==> config.mk <==
export PLATFORM = ihp-sg13g2
export DESIGN_NAME = day_1_parser
export DESIGN_NICKNAME = d
export VERILOG_FILES = /design/src/rtl/day_1_pkg.sv /design/src/rtl/day_1_op_reg.sv /design/src/rtl/day_1_parser.sv
export SDC_FILE = /design/constraint.sdc
export NUM_CORES = 1
export LEC_CHECK = 0
export BUFFER_PORTS_ARGS = -buffer_cell sg13g2_buf_2
export CAP_MARGIN = 0
export CORE_ASPECT_RATIO = 0.5
export CORE_MARGIN = 20
export CORE_UTILIZATION = 30
export DETAILED_ROUTE_END_ITERATION = 8
export GPL_ROUTABILITY_DRIVEN = 0
export PLACE_DENSITY = 0.59
export SLEW_MARGIN = 10
export SYNTH_ARGS = -nofsm -noshare
export SYNTH_HDL_FRONTEND = slang
export SYNTH_HIERARCHICAL = 1
export SYNTH_SLANG_ARGS = --single-unit
==> constraint.sdc <==
create_clock -name clk -period 2.65 [get_ports clk]
set_input_delay 0.265 -clock clk [delete_from_list [all_inputs] [get_ports clk]]
set_output_delay 0.265 -clock clk [all_outputs]
set_load 0.1 [all_outputs]
==> src/rtl/day_1_pkg.sv <==
// Shared constants, ASCII codes and parser state type for the day 1 dial solver front end.
package day_1_pkg;
  localparam int AMT_W      = 10;
  localparam int OP_DIR_BIT = AMT_W;
  localparam int OP_AMT_MSB = AMT_W - 1;

  localparam logic [7:0] CH_R  = 8'h52;
  localparam logic [7:0] CH_L  = 8'h4C;
  localparam logic [7:0] CH_0  = 8'h30;
  localparam logic [7:0] CH_9  = 8'h39;
  localparam logic [7:0] CH_LF = 8'h0A;
  localparam logic [7:0] CH_CR = 8'h0D;

  typedef enum logic [1:0] {
    S_DIR  = 2'd0,
    S_NUM  = 2'd1,
    S_ERR  = 2'd2,
    S_DONE = 2'd3
  } state_e;
endpackage

==> src/rtl/day_1_op_reg.sv <==
// Single-entry valid/ready output register; a load may replace an entry that is being taken.
module day_1_op_reg #(
  parameter int W = 11
) (
  input  logic         clk,
  input  logic         rst_n,
  input  logic         load,
  input  logic [W-1:0] load_data,
  input  logic         ready,
  output logic         valid,
  output logic [W-1:0] data
);

  always_ff @(posedge clk or negedge rst_n) begin
    if (!rst_n) begin
      valid <= 1'b0;
      data  <= '0;
    end else if (load) begin
      valid <= 1'b1;
      data  <= load_data;
    end else if (ready) begin
      valid <= 1'b0;
    end
  end

endmodule

==> src/rtl/day_1_parser.sv <==
// ASCII rotation-line parser: turns "L68\n"-style lines into {dir, amt} op words.
//   state  | meaning
//   S_DIR  | waiting for a direction letter (CR/LF skipped)
//   S_NUM  | accumulating decimal digits of the amount
//   S_ERR  | malformed input seen, discarding until in_last
//   S_DONE | stream finished, input closed until reset
module day_1_parser
  #(
  parameter int AMT_W = day_1_pkg::AMT_W,
  parameter int CNT_W = 16
) (
  input  logic             clk,
  input  logic             rst_n,
  input  logic             in_valid,
  output logic             in_ready,
  input  logic [7:0]       in_byte,
  input  logic             in_last,
  output logic             op_valid,
  input  logic             op_ready,
  output logic [AMT_W:0]   op_data,
  output logic [CNT_W-1:0] op_count,
  output logic             done,
  output logic             err
);
  import day_1_pkg::*;

  localparam int ACC_W = AMT_W + 4;
  localparam logic [ACC_W-1:0] AMT_MAX = ACC_W'((1 << AMT_W) - 1);

  state_e           state, state_n;
  logic             dir, dir_n;
  logic [AMT_W-1:0] amt, amt_n;
  logic [3:0]       ndig, ndig_n;
  logic             rdy_en;
  logic             accept, emit, err_hit, is_digit;
  logic [ACC_W-1:0] amt_x, acc;

  assign in_ready = rdy_en && (state != S_DONE) && !(op_valid && !op_ready);
  assign accept   = in_valid && in_ready;
  assign done     = (state == S_DONE);
  assign is_digit = (in_byte >= CH_0) && (in_byte <= CH_9);

  // amt*10 + digit via shift-add; the extra 4 bits catch overflow past AMT_W
  assign amt_x = {4'b0000, amt};
  assign acc   = (amt_x << 3) + (amt_x << 1) + {{AMT_W{1'b0}}, in_byte[3:0]};

  always_comb begin
    state_n = state;
    dir_n   = dir;
    amt_n   = amt;
    ndig_n  = ndig;
    emit    = 1'b0;
    err_hit = 1'b0;
    if (accept) begin
      case (state)
        S_DIR: begin
          if (in_byte == CH_R || in_byte == CH_L) begin
            dir_n   = (in_byte == CH_R);
            amt_n   = '0;
            ndig_n  = '0;
            state_n = S_NUM;
          end else if (in_byte != CH_LF && in_byte != CH_CR) begin
            state_n = S_ERR;
            err_hit = 1'b1;
          end
        end
        S_NUM: begin
          if (is_digit) begin
            if (acc > AMT_MAX) begin
              state_n = S_ERR;
              err_hit = 1'b1;
            end else begin
              amt_n  = acc[AMT_W-1:0];
              ndig_n = (ndig == 4'hF) ? ndig : ndig + 4'd1;
            end
          end else if (in_byte == CH_LF) begin
            if (ndig != 4'd0) begin
              emit    = 1'b1;
              state_n = S_DIR;
            end else begin
              state_n = S_ERR;
              err_hit = 1'b1;
            end
          end else if (in_byte != CH_CR) begin
            state_n = S_ERR;
            err_hit = 1'b1;
          end
        end
        default: ;
      endcase
      // in_last closes the pending line as if an LF followed it
      if (in_last) begin
        if (state_n == S_NUM) begin
          if (ndig_n != 4'd0) emit = 1'b1;
          else                err_hit = 1'b1;
        end
        state_n = S_DONE;
      end
    end
  end

  always_ff @(posedge clk or negedge rst_n) begin
    if (!rst_n) begin
      state    <= S_DIR;
      dir      <= 1'b0;
      amt      <= '0;
      ndig     <= '0;
      rdy_en   <= 1'b0;
      err      <= 1'b0;
      op_count <= '0;
    end else begin
      state  <= state_n;
      dir    <= dir_n;
      amt    <= amt_n;
      ndig   <= ndig_n;
      rdy_en <= 1'b1;
      if (err_hit) err <= 1'b1;
      if (emit) op_count <= op_count + 1'b1;
    end
  end

  day_1_op_reg #(.W(AMT_W + 1)) u_op_reg (
    .clk       (clk),
    .rst_n     (rst_n),
    .load      (emit),
    .load_data ({dir_n, amt_n}),
    .ready     (op_ready),
    .valid     (op_valid),
    .data      (op_data)
  );

endmodule

# --- Word level (Yosys, flattened, before mapping) ---
# Index checks and enable logic that the tools add are counted.
classes:
  reduce_logical: 13
  muxes: 46
  magnitude_cmp: 3
  n_eq_ne: 10
  n_addsub: 4
ops:
  columns: ["cell", "count"]
  rows:
  - ["$mux 10", 4]
  - ["$mux 1", 24]
  - ["$mux 4", 5]
  - ["$pmux 10 s2", 1]
  - ["$mux 2", 9]
  - ["$add 16x1->16 const B", 1]
  - ["$eq 8x7->1 const B", 2]
  - ["$ne 8x4->1 const B", 2]
  - ["$add 13x11->14", 1]
  - ["$add 14x4->14", 1]
  - ["$gt 14x10->1 const B", 1]
  - ["$eq 8x4->1 const B", 1]
  - ["$ge 8x6->1 const B", 1]
  - ["$le 8x6->1 const B", 1]
  - ["$pmux 4 s2", 1]
  - ["$reduce_bool 4->1", 2]
  - ["$logic_and 1x1->1", 6]
  - ["$add 4x1->4 const B", 1]
  - ["$eq 2x1->1 const B", 2]
  - ["$eq 4x4->1 const B", 1]
  - ["$pmux 2 s2", 1]
  - ["$eq 2x2->1 const B", 1]
  - ["$logic_not 1->1", 2]
  - ["$logic_not 2->1", 1]
  - ["4 further kinds", 4]
word_totals:
  output_inout_bits: 31
  register_bits: 47
  word_cells: 85
  inputBits: 13

# --- Depth between registers and ports, before layout ---
# Gate-level depths: netlist of run 1.
depth:
  depth_word: 13
  depth_mapped: 12
  mapped_depth_nobuf: 9

# --- Cells and area by module ---
# The synthesis of run 1 kept the hierarchy.
by_module_without_submodules:
  columns: ["mod", "instances", "cells_per_inst", "area_per_inst_um2"]
  rows:
  - ["day_1_parser", 1, 351, 5031.0]
  - ["day_1_op_reg", 1, 26, 854.6]

# --- Worst setup path before layout of run 1 ---
# No wires, ideal clock.
synth_path:
  path_kind: "reg2reg"
  from: "register u_op_reg.valid"
  to: "register u_op_reg.data[0]"
  n_path_buf: 1
  stages_incl_launch_ff: 10
  arrival_time_ns: 1.883
  setup_ns: 0.126
  t_required_ns: 2.524
  setup_slack_ns: 0.641
  path_cell_list: "dfrbpq_1 inv_1 o21ai_1 nor3_1 o21ai_1 nor2_1 nand2_1 o21ai_1 buf_16 mux2_1"
synth_via:
  elab_chain_len: 5
  elab_cells_between_ends: 6
  cone_classes: "mux (2); reduce/logical (4)"
synth_rtl:
  columns: ["element", "line_no", "source"]
  rows:
  - ["start, declared", "day_1_op_reg.sv:10", "output logic valid,"]
  - ["start signal, assigned", "day_1_op_reg.sv:16", "valid <= 1'b0;"]
  - ["start signal, assigned", "day_1_op_reg.sv:19", "valid <= 1'b1;"]
  - ["start signal, assigned", "day_1_op_reg.sv:22", "valid <= 1'b0;"]
  - ["$logic_and 1x1->1", "day_1_parser.sv:38", "assign in_ready = rdy_en && (state != S_DONE) && !(op_valid && !op_ready);"]
  - ["$logic_not 1->1", "day_1_parser.sv:38", null]
  - ["$logic_and 1x1->1", "day_1_parser.sv:38", null]
  - ["$logic_and 1x1->1", "day_1_parser.sv:39", "assign accept = in_valid && in_ready;"]
  - ["$mux 1", "day_1_parser.sv:54", "if (accept) begin"]
  - ["via emit", "day_1_parser.sv:35", "logic accept, emit, err_hit, is_digit;"]
  - ["end signal, assigned", "day_1_op_reg.sv:20", "data <= load_data;"]
  - ["end, declared", "day_1_op_reg.sv:11", "output logic [W-1:0] data"]
# The timed path passes the listed nets, and every way through them passes these cells.
# A chain may end at the register's enable or synchronous reset.

# --- Worst setup path in the final report of run 1 ---
layout_path:
  from: "register amt[1]"
  to: "register op_count[13]"
layout_via:
  elab_chain_len: 12
  elab_cells_between_ends: 17
  cone_classes: "add/sub (2); order compare (1); eq/ne (1); mux (12); reduce/logical (1)"
layout_rtl:
  columns: ["element", "line_no", "source"]
  rows:
  - ["start, declared", "day_1_parser.sv:32", "logic [AMT_W-1:0] amt, amt_n;"]
  - ["start signal, assigned", "day_1_parser.sv:114", "amt <= amt_n;"]
  - ["$add 13x11->14 (*)", "day_1_parser.sv:45", "assign acc = (amt_x << 3) + (amt_x << 1) + {{AMT_W{1'b0}}, in_byte[3:0]};"]
  - ["$add 14x4->14 (*)", "day_1_parser.sv:45", null]
  - ["$gt 14x10->1 (*)", "day_1_parser.sv:69", "if (acc > AMT_MAX) begin"]
  - ["$mux 4", "day_1_parser.sv:69", null]
  - ["$mux 4", "day_1_parser.sv:68", "if (is_digit) begin"]
  - ["$pmux 4 s2", "day_1_parser.sv:55", "case (state)"]
  - ["$mux 4", "day_1_parser.sv:54", null]
  - ["$reduce_bool 4->1", "day_1_parser.sv:94", "if (ndig_n != 4'd0) emit = 1'b1;"]
  - ["$mux 1", "day_1_parser.sv:94", null]
  - ["$mux 1 (*)", "day_1_parser.sv:93", "if (state_n == S_NUM) begin"]
  - ["$mux 1 (*)", "day_1_parser.sv:92", "if (in_last) begin"]
  - ["$mux 1 (*)", "day_1_parser.sv:54", null]
  - ["end signal, assigned", "day_1_parser.sv:118", "if (emit) op_count <= op_count + 1'b1;"]
  - ["end, declared", "day_1_parser.sv:21", "output logic [CNT_W-1:0] op_count,"]
# Mark *: on every way between the ends. The rest lies on a longest branch, timed or not. The select of a mux whose other input is x is not followed.

==> out/qor.txt, run 1 <==
RR Startpoint -> amt[1]$_DFF_PN0_
Vias in the first global route -> 2774
Width of the die -> 238 µm
Initial Util -> 31.5%
Synth top area cells -> dfrbpq_1 39%, o21ai_1 6.9%, xor2_1 4.7%
Initial antenna violation count -> 0
Hold path startpoint -> op_count[15]$_DFFE_PN0P_
Critical path arrival -> 2.45 ns
Warnings, synthesis -> 4
Final setup viols -> 0
I/O pin total -> 44
Synth cell types -> 36
Iter 0 DRT Violations -> 123
Register area -> 0.00230 mm²
Sequential fraction of the synthesis area -> 39.1%
Crit-path max cell delay -> 0.45 ns
R2R depth -> 11
Fmax achieved -> 0.417 GHz
Postcts setup bufs -> 0
Power, Total -> 0.00183 W
Cells after Synth -> 377
CTS max path bufs -> 2
Post-Syn Area -> 0.00589 mm²
Worst Path Max Fanout -> 7
Clock Latency Late Sink -> 0.18 ns
Final Hold Fails -> 0
CP max-delay cell -> a221oi_1
First-pass GRT wire length -> 16.8 mm
Xor-xnor portion of the synthesized cell area -> 7.89%
Mux share of post-synthesis cell area -> 3.76%
Maximum vdd drop -> 2720 µV
Final worst path period need -> 2.40 ns
Area share of and/or/nand/nor cells after synthesis -> 25.8%
H-tree depth -> 3
Die H -> 139 µm
Most common cell on crit path -> buf_1
CP cell instances -> buf_1, o21ai_1, o21ai_1, a22oi_1, a221oi_1, or4_1, and4_1, buf_1, buf_1, nor4_2, xor2_1
DP Wirelength -> 8.46 mm
Crit path to -> op_count[13]$_DFFE_PN0P_
CTS buffer count -> 9
WS Path Type -> reg -> reg
RR Endpoint -> op_count[13]$_DFFE_PN0P_
Post-CTS sizing -> 0
Compound-Gate Fraction of Synth Area -> 13.4%
Main combinational cell family by area after synthesis -> simple AND/OR/NAND/NOR gates
Final period util -> 90.4%
Area grow syn2layout -> 7.21%
Layout Nets -> 457
Multi-input gate area in the final layout -> 0.00299 mm²
DRT Wirelength -> 10.6 mm
GRT overflow -> 0
Num tapcells -> 0
Synth Net Count -> 390
TritonCTS Sinks -> 47
Core area -> 0.0187 mm²
TritonCTS clock tree -> built
DRT Pass-1 Iters -> 4
Die area -> 0.0331 mm²
Crit path from -> amt[1]$_DFF_PN0_
WL/cell -> 24.0 µm
Critical path required time -> 2.70 ns
Layout cell share with drive strength beyond 1 -> 16.3%
Worst-Margin Slew -> 0.466 ns
Drt via density -> 6.14
Gr usage total -> 4.32%
Max_slew headroom -> 81.4%
RSZ-0062 raised after global routing -> false
Fillers -> 1248
Worst hold path class -> reg -> reg
Critical path depth -> 11
Drc violations -> 0
Routed Antenna Nets -> 0
R2R Setup Slk -> 0.25 ns
Clk slew on worst S/H paths -> 0.03 ns
CP top delay family -> compound AO/OA/AOI/OAI gates
Max-fanout violation count -> 0
# rows -> 25
Seq cells post-synth -> 47
Setup Skew -> 0.00392 ns
Buffers on Ports -> 43
Buf/Inv on CP -> 3
Root buffer cell -> buf_8
Cell Pwr Density -> 291 mW/mm²
Post-CTS Hold Buffers -> 0
Top-area cell type share of the netlist area -> 39.1%
Antenna diodes -> 0
Max-slew violation count -> 0
Largest net degree at the start of global routing -> 9
Synth area leader -> dfrbpq_1
Via Count -> 2720
Worst Setup Start Kind -> flop
CP endpoint kind -> flop
Synthesized area per cell -> 15.6 µm²
Status -> complete, no violations
Max-cap violations -> 0
Setup TNS -> 0 ns
Leakage -> 797 nW
cells by family (layout without fill, tap and decap cells):
family	count (synthesis)	in the layout
simple gates	157	157
buf+inv	46	112
xor+xnor	32	32
flops	47	47
mux	12	12
compound gates	82	82
other cells	1	1
cell usage after synthesis:
cell type and number:
a21o_1 2, mux2_2 2, xor2_1 19, nand3_1 17, nor3_1 16, and2_1 13, nand2_1 37, a21oi_2 1
or3_2 1, xnor2_1 13, tiehi 1, buf_8 5, or3_1 2, or4_1 1, nor4_1 6, o21ai_1 45
nand2b_1 7, buf_4 7, buf_1 4, buf_16 4, and4_1 2, buf_2 2, inv_1 22, nor2_1 21
a221oi_1 3, nand3b_1 4, nor4_2 9, nor2b_1 12, and3_1 3, nor3_2 2, mux2_1 10, dfrbpq_1 47
a21oi_1 23, nand4_1 4, a22oi_1 8, inv_2 2
cell usage in the layout, fill, tap and decap left out, drive strengths merged, types with 15 or more instances in the layout:
| master | n |
|---|---|
| a21oi | 24 |
| buf | 87 |
| dfrbpq | 47 |
| inv | 25 |
| nand2 | 37 |
| nand3 | 17 |
| nor2 | 21 |
| nor3 | 18 |
| nor4 | 15 |
| o21ai | 45 |
| xor2 | 19 |
power by group:
part           switching, W  internal (W)  total (W)
registers         0.0000251      0.000996    0.00102
logic              0.000275      0.000107   0.000381
clock network      0.000180      0.000251   0.000431
layer usage:
layer / vias up / wire, µm / track usage [%]
Metal4: 4 / 148 / 0
Metal2: 1211 / 5650 / 10.2
Metal1: 1467 / - / -
Metal3: 38 / 4840 / 7.39
Metal5: - / 9 / 0
how the worst min path moves through the flow:
stage | endpoint | slack (ns) | cells after the start
after floorplan | dir$_DFF_PN0_ | 0.29 | 2
after global placement | op_count[15]$_DFFE_PN0P_ | 0.27 | 1
after detailed placement | op_count[15]$_DFFE_PN0P_ | 0.27 | 1
after CTS | op_count[15]$_DFFE_PN0P_ | 0.28 | 1
after global routing | op_count[15]$_DFFE_PN0P_ | 0.29 | 1
final | op_count[15]$_DFFE_PN0P_ | 0.27 | 1
stage by stage:
stage / instances / hold WS (ns) / worst slack, ns / instance area, µm² / util (%)
final: 443 / 0.271 / 0.253 / 6310 / 33.8
after global routing: 443 / 0.295 / 0.0542 / 6310 / 33.8
after CTS: 443 / 0.276 / 0.263 / 6310 / 33.8
after detailed placement: 433 / 0.269 / 0.278 / 6090 / 32.6
after global placement: 433 / 0.267 / 0.296 / 6090 / 32.6
after floorplan: 377 / 0.288 / 0.641 / 5890 / -
state kept, by name (all words and copies together), names as in the netlist:
| name | flops |
|---|---|
| amt | 10 |
| dir | 1 |
| err | 1 |
| ndig | 4 |
| op_count | 16 |
| rdy_en | 1 |
| state | 2 |
| u_op_reg/data | 11 |
| u_op_reg/valid | 1 |
area by class of cell:
cell class,instances,area share (%)
clock inverter,1,0.0863
multi-input combinational,283,47.4
timing repair buffer,78,10.4
inverter,24,2.13
tie,1,0.115
sequential,47,36.5
clock buffer,9,3.36
Power figures use the tool's default switching activity.
==> run 2, diff against run 1 <==
--- a/config.mk
+++ b/config.mk
@@ -5,11 +5,13 @@
 export SDC_FILE = /design/constraint.sdc
 export NUM_CORES = 1
 export LEC_CHECK = 0
+export ABC_AREA = 1
 export BUFFER_PORTS_ARGS = -buffer_cell sg13g2_buf_2
 export CAP_MARGIN = 0
 export CORE_ASPECT_RATIO = 0.5
 export CORE_MARGIN = 20
 export CORE_UTILIZATION = 30
+export CTS_BUF_LIST = sg13g2_buf_2
 export DETAILED_ROUTE_END_ITERATION = 8
 export GPL_ROUTABILITY_DRIVEN = 0
 export PLACE_DENSITY = 0.59
==> out/qor.txt, run 2 <==
Post-Syn Area -> 0.00549 mm² (was 0.00589 mm²)
Num tapcells -> 0 (unchanged)
Crit-path max cell delay -> 0.27 ns (was 0.45 ns)
Worst Setup Start Kind -> flop (unchanged)
Setup TNS -> 0 ns (unchanged)
Worst-Margin Slew -> 0.421 ns (was 0.466 ns)
Area grow syn2layout -> 9.02% (was 7.21%)
Most frequent cells after synthesis -> 87 x nand2_1, 47 x dfrbpq_1, 43 x inv_1, 43 x nand2_2, 30 x nand3_1 (was 47 x dfrbpq_1, 45 x o21ai_1, 37 x nand2_1)
Xor-xnor portion of the synthesized cell area -> 7.93% (was 7.89%)
Maximum vdd drop -> 4310 µV (was 2720 µV)
Most common flop cell mapped by yosys -> dfrbpq_1 (unchanged)
Initial Util -> 31.7% (was 31.5%)
Fmax achieved -> 0.427 GHz (was 0.417 GHz)
Synth top area cells -> dfrbpq_1 42%, nand2_1 11%, nand2_2 8.5% (was dfrbpq_1 39%, o21ai_1 6.9%, xor2_1 4.7%)
Max-cap violations -> 0 (unchanged)
WL/cell -> 22.8 µm (was 24.0 µm)
I/O pin total -> 44 (unchanged)
Final period util -> 88.5% (was 90.4%)
Most frequent cell after synthesis -> nand2_1 (was dfrbpq_1)
Postcts setup bufs -> 0 (unchanged)
Gr usage total -> 4.68% (was 4.32%)
CTS buffer count -> 9 (unchanged)
Layout cell share with drive strength beyond 1 -> 22.2% (was 16.3%)
Largest reg by FF count -> op_count (unchanged)
Routed Antenna Nets -> 0 (unchanged)
DP Wirelength -> 8.58 mm (was 8.46 mm)
Drt via density -> 5.66 (was 6.14)
H-tree depth -> 3 (unchanged)
Worst Path Max Fanout -> 8 (was 7)
Die area -> 0.0314 mm² (was 0.0331 mm²)
Core area -> 0.0173 mm² (was 0.0187 mm²)
Buffers on Ports -> 43 (unchanged)
Setup Skew -> 0.0179 ns (was 0.00392 ns)
Synth area leader -> dfrbpq_1 (unchanged)
Drc violations -> 0 (unchanged)
Die H -> 136 µm (was 139 µm)
Via Count -> 2630 (was 2720)
Final worst path period need -> 2.34 ns (was 2.40 ns)
DRT Wirelength -> 10.6 mm (about the same)
TritonCTS clock tree -> built (unchanged)
RSZ-0062 raised after global routing -> false (unchanged)
Leakage -> 729 nW (was 797 nW)
Clk slew on worst S/H paths -> 0.09 ns (was 0.03 ns)
Critical path arrival -> 2.50 ns (was 2.45 ns)
DRT Pass-1 Iters -> 4 (unchanged)
Synth Net Count -> 413 (was 390)
Leading cell types in the layout, fill and taps excluded -> 87 x nand2_1, 54 x buf_2, 47 x dfrbpq_1 (was 47 x dfrbpq_1, 45 x o21ai_1, 45 x buf_2)
Compound-Gate Fraction of Synth Area -> 8.78% (was 13.4%)
Cells after Synth -> 400 (was 377)
Sequential fraction of the synthesis area -> 41.9% (was 39.1%)
Max reg flops -> 16 (unchanged)
Antenna diodes -> 0 (unchanged)
Main combinational cell family by area after synthesis -> simple AND/OR/NAND/NOR gates (unchanged)
Root buffer cell -> buf_2 (was buf_8)
Vias in the first global route -> 2734 (was 2774)
# rows -> 24 (was 25)
Top-area cell type share of the netlist area -> 41.9% (was 39.1%)
Max_slew headroom -> 83.2% (was 81.4%)
Most common cell on crit path -> nand2_1 (was buf_1)
Width of the die -> 231 µm (was 238 µm)
Mux share of post-synthesis cell area -> 0% (was 3.76%)
Layout Nets -> 479 (was 457)
Initial antenna violation count -> 0 (unchanged)
Iter 0 DRT Violations -> 90 (was 123)
CTS max path bufs -> 2 (unchanged)
Max-fanout violation count -> 0 (unchanged)
Area share of and/or/nand/nor cells after synthesis -> 34.3% (was 25.8%)
Clock Latency Late Sink -> 0.29 ns (was 0.18 ns)
Largest regs -> op_count (16), u_op_reg/data (11), amt (10) (unchanged)
Cell Pwr Density -> 232 mW/mm² (was 291 mW/mm²)
Fillers -> 1158 (was 1248)
Largest net degree at the start of global routing -> 9 (unchanged)
Power, Total -> 0.00139 W (was 0.00183 W)
Synth cell types -> 30 (was 36)
CP max-delay cell -> dfrbpq_1 (was a221oi_1)
Final setup viols -> 0 (unchanged)
WS Path Type -> reg -> reg (unchanged)
First-pass GRT wire length -> 17.0 mm (was 16.8 mm)
CP endpoint kind -> flop (unchanged)
Worst hold path class -> in -> reg (was reg -> reg)
Status -> complete, no violations (unchanged)
Max-slew violation count -> 0 (unchanged)
Register area -> 0.00230 mm² (unchanged)
Critical path required time -> 2.81 ns (was 2.70 ns)
Seq cells post-synth -> 47 (unchanged)
Warnings, synthesis -> 4 (unchanged)
Post-CTS Hold Buffers -> 0 (unchanged)
Final Hold Fails -> 0 (unchanged)
Most common cell after layout, fill and taps aside -> nand2_1 (was dfrbpq_1)
TritonCTS Sinks -> 47 (unchanged)
CP cell instances -> inv_2, nand2_1, nand2_1, nand2_1, nand2_1, nor2b_2, nand2_1, nand2_2, nand2_2, nand2_2, nand3_1, nand2_1, nand3_1, nand2_2, nand2_1, nand3_1, nor2b_2, nand2_1, nand2_2, nand2_2, inv_4, buf_2, nand2_1, nand2_1 (was buf_1, o21ai_1, o21ai_1, a22oi_1, a221oi_1, or4_1, and4_1, buf_1, buf_1, nor4_2, xor2_1)
GRT overflow -> 0 (unchanged)
Synthesized area per cell -> 13.7 µm² (was 15.6 µm²)
Multi-input gate area in the final layout -> 0.00280 mm² (was 0.00299 mm²)
==> run 2: path summary, 6_finish.rpt <==
path / startpoint / end / slack (ns) / depth (start not counted)
worst min-delay path: in_last / state[1]$_DFFE_PN0P_ / 0.21 / 3
worst max-delay path: amt[0]$_DFF_PN0_ / u_op_reg/data[10]$_DFFE_PN0P_ / 0.31 / 24
worst max register to register: amt[0]$_DFF_PN0_ / u_op_reg/data[10]$_DFFE_PN0P_ / 0.31 / 24
min in group asynchronous: rst_n / amt[9]$_DFF_PN0_ / 0.22 / 1
worst min register to register: u_op_reg/data[1]$_DFFE_PN0P_ / u_op_reg/data[1]$_DFFE_PN0P_ / 0.29 / 2
max in group asynchronous: rst_n / err$_DFFE_PN0P_ / 1.90 / 3
==> run 2: metrics by stage <==
stage          cell area (µm²)  setup slack (ns)  util, %  cells  hold slack, ns
2_1_floorplan             5490             0.316        -    400           0.275
3_3_place_gp              5900             0.293     34.0    455           0.279
3_5_place_dp              5900             0.232     34.0    455           0.279
4_1_cts                   5990             0.265     34.5    465           0.190
5_1_grt                   5990           0.00842     34.6    465           0.172
6_report                  5990             0.306     34.6    465           0.213
==> run 2: routing by layer <==
| metal | GRT usage [%] | wire [µm] |
|---|---|---|
| Metal5 | 0 | 0 |
| Metal4 | 0.117 | 279 |
| Metal3 | 7.47 | 4540 |
| Metal2 | 11.7 | 5800 |
==> run 2: area by class of cell <==
class	instances	share of cell area (%)
tie cells	1	0.121
clock buffers	9	1.36
clock inverters	1	0.0909
repair buffers	62	8.88
multi-input cells	299	46.8
inverters	46	4.33
flip-flops and latches	47	38.4
==> run 2: worst max-delay path, delay by kind of cell (launching register included) <==
| family | cells | cell delay (ns) |
|---|---|---|
| buffers and inverters | 3 | 0.30 |
| DFF | 1 | 0.27 |
| and+or+nand+nor | 21 | 1.67 |
==> run 2: repair_timing <==
| action | 4_1_cts | 5_1_grt |
|---|---|---|
| endpoints found under the setup margin | 0 | 6 |
| resized for setup | 0 | 1 |
| hold endpoints to repair | 0 | 0 |
==> run 2: kinds of logic (layout without fill, tap and decap cells) <==
family | Yosys count | after routing
and+or+nand+nor | 217 | 217
other | 1 | 1
DFF | 47 | 47
buffers and inverters | 53 | 118
xor gates and xnor gates | 30 | 30
AOI/OAI and AO/OA | 52 | 52
==> run 2: where the power goes <==
part	internal (W)	switching [W]
Clock	0.0000683	0.000153
Combinational	0.0000603	0.000138
Sequential	0.000959	0.0000135
Total	0.00109	0.000304
==> run 3, diff against run 2 <==
--- a/config.mk
+++ b/config.mk
@@ -14,7 +14,9 @@
 export CTS_BUF_LIST = sg13g2_buf_2
 export DETAILED_ROUTE_END_ITERATION = 8
 export GPL_ROUTABILITY_DRIVEN = 0
+export MAX_ROUTING_LAYER = Metal4
 export PLACE_DENSITY = 0.59
+export SKIP_CTS_REPAIR_TIMING = 1
 export SLEW_MARGIN = 10
 export SYNTH_ARGS = -nofsm -noshare
 export SYNTH_HDL_FRONTEND = slang
==> out/qor.txt, run 3 (synthesis gave the netlist of run 2 again) <==
Fmax achieved -> 0.429 GHz (was 0.427 GHz)
Final period util -> 87.9% (was 88.5%)
TritonCTS clock tree -> built (unchanged)
Core area -> 0.0173 mm² (unchanged)
Final Hold Slack -> 0.204 ns (was 0.213 ns)
Status -> complete, no violations (unchanged)
Via Count -> 2646 (was 2630)
Buffers on Ports -> 43 (unchanged)
CP max-delay cell -> dfrbpq_1 (unchanged)
Iter 0 DRT Violations -> 70 (was 90)
Critical path arrival -> 2.49 ns (was 2.50 ns)
Most common cell on crit path -> nand2_1 (unchanged)
Num tapcells -> 0 (unchanged)
Antenna diodes -> 0 (unchanged)
Drc violations -> 0 (unchanged)
DP Wirelength -> 8.58 mm (unchanged)
RSZ-0062 raised after global routing -> false (unchanged)
Layout cell share with drive strength beyond 1 -> 22.2% (unchanged)
Leakage -> 729 nW (unchanged)
Worst Path Max Fanout -> 8 (unchanged)
Width of the die -> 231 µm (unchanged)
Clock Latency Late Sink -> 0.29 ns (about the same)
Placement Cell Area -> 0.00590 mm² (unchanged)
Worst Setup Start Kind -> flop (unchanged)
Max-slew violation count -> 0 (unchanged)
Cell Pwr Density -> 232 mW/mm² (about the same)
First-pass GRT wire length -> 17.0 mm (about the same)
Worst hold path class -> in -> reg (unchanged)
DRT Pass-1 Iters -> 4 (unchanged)
Routed Antenna Nets -> 0 (unchanged)
I/O pin total -> 44 (unchanged)
Setup Skew -> 0.0180 ns (was 0.0179 ns)
Leading cell types in the layout, fill and taps excluded -> 87 x nand2_1, 54 x buf_2, 47 x dfrbpq_1 (unchanged)
CP cell instances -> inv_2, nand2_1, nand2_1, nand2_1, nand2_1, nor2b_2, nand2_1, nand2_2, nand2_2, nand2_2, nand3_1, nand2_1, nand3_1, nand2_2, nand2_1, nand3_1, nor2b_2, nand2_1, nand2_2, nand2_2, inv_4, buf_2, nand2_1, nand2_1 (unchanged)
Clk slew on worst S/H paths -> 0.09 ns (about the same)
Area grow syn2layout -> 9.02% (unchanged)
Crit-path max cell delay -> 0.26 ns (was 0.27 ns)
Final worst path period need -> 2.33 ns (was 2.34 ns)
CTS buffer count -> 9 (unchanged)
Critical path required time -> 2.81 ns (about the same)
Drt via density -> 5.69 (was 5.66)
Vias in the first global route -> 2750 (was 2734)
Final setup viols -> 0 (unchanged)
Max-cap violations -> 0 (unchanged)
Max reg flops -> 16 (unchanged)
Layout Utilization -> 34.6% (unchanged)
Die H -> 136 µm (unchanged)
Layout Nets -> 479 (unchanged)
CTS max path bufs -> 2 (unchanged)
Die area -> 0.0314 mm² (unchanged)
# rows -> 24 (unchanged)
Fillers -> 1158 (unchanged)
WL/cell -> 22.9 µm (was 22.8 µm)
Max-fanout violation count -> 0 (unchanged)
WS Path Type -> reg -> reg (unchanged)
Most common cell after layout, fill and taps aside -> nand2_1 (unchanged)
H-tree depth -> 3 (unchanged)
Max_slew headroom -> 83.4% (was 83.2%)
Gr usage total -> 6.53% (was 4.68%)
DRT Wirelength -> 10.7 mm (was 10.6 mm)
Worst-Margin Slew -> 0.416 ns (was 0.421 ns)
Root buffer cell -> buf_2 (unchanged)
GRT overflow -> 0 (unchanged)
Setup TNS -> 0 ns (unchanged)
Final Hold Fails -> 0 (unchanged)
Finished Cell Area -> 0.00599 mm² (unchanged)
Initial Util -> 31.7% (unchanged)
CP endpoint kind -> flop (unchanged)
Largest net degree at the start of global routing -> 9 (unchanged)
Maximum vdd drop -> 4370 µV (was 4310 µV)
Initial antenna violation count -> 0 (unchanged)
Largest reg by FF count -> op_count (unchanged)
TritonCTS Sinks -> 47 (unchanged)
Largest regs -> op_count (16), u_op_reg/data (11), amt (10) (unchanged)
==> run 3: cell counts in the layout (fill, tap and decap cells not counted) <==
No cell type changed its count.
==> run 3: cell type report <==
class / count / area (µm²) / area share (%)
clock inverter: 1 / 5.44 / 0.0909
timing repair buffer: 62 / 532 / 8.88
tie: 1 / 7.26 / 0.121
clock buffer: 9 / 81.6 / 1.36
multi-input combinational: 299 / 2800 / 46.8
inverter: 46 / 259 / 4.33
sequential: 47 / 2300 / 38.4
==> run 3: layer usage <==
| layer | vias to the layer above | track usage [%] | wire, µm |
|---|---|---|---|
| Metal3 | 40 | 7.38 | 4580 |
| Metal4 | 0 | 0.0732 | 218 |
| Metal2 | 1164 | 11.8 | 5870 |
| Metal5 | - | - | 0 |
| Metal1 | 1442 | - | - |
==> run 3: report_power, final <==
group          internal [W]  switching, W
registers          0.000958     0.0000135
clock network     0.0000683      0.000154
logic             0.0000603      0.000137
==> run 3: through the flow <==
stage	total power (W)	cells	worst slack (ns)
6_report	0.00139	465	0.320
5_1_grt	0.00144	465	0.00812
4_1_cts	0.00140	465	0.265
3_5_place_dp	0.00119	455	0.232
3_3_place_gp	0.00119	455	0.293
2_1_floorplan	0.00113	400	0.316
==> run 3: worst max-delay path: cells and delay by family, from the launching register on <==
| family | cells | cell delay [ns] |
|---|---|---|
| AND/OR/NAND/NOR | 21 | 1.65 |
| buffers and inverters | 3 | 0.30 |
| flip-flops | 1 | 0.26 |
==> run 3: final timing paths <==
| path | depth (start not counted) | from | slack (ns) | endpoint |
|---|---|---|---|---|
| min | 3 | in_last | 0.20 | state[1]$_DFFE_PN0P_ |
| max | 24 | amt[0]$_DFF_PN0_ | 0.32 | u_op_reg/data[10]$_DFFE_PN0P_ |
| min in group asynchronous | 1 | rst_n | 0.22 | amt[9]$_DFF_PN0_ |
| max in group asynchronous | 3 | rst_n | 1.90 | err$_DFFE_PN0P_ |
| min reg2reg | 2 | u_op_reg/data[1]$_DFFE_PN0P_ | 0.29 | u_op_reg/data[1]$_DFFE_PN0P_ |
| max reg2reg | 24 | amt[0]$_DFF_PN0_ | 0.32 | u_op_reg/data[10]$_DFFE_PN0P_ |
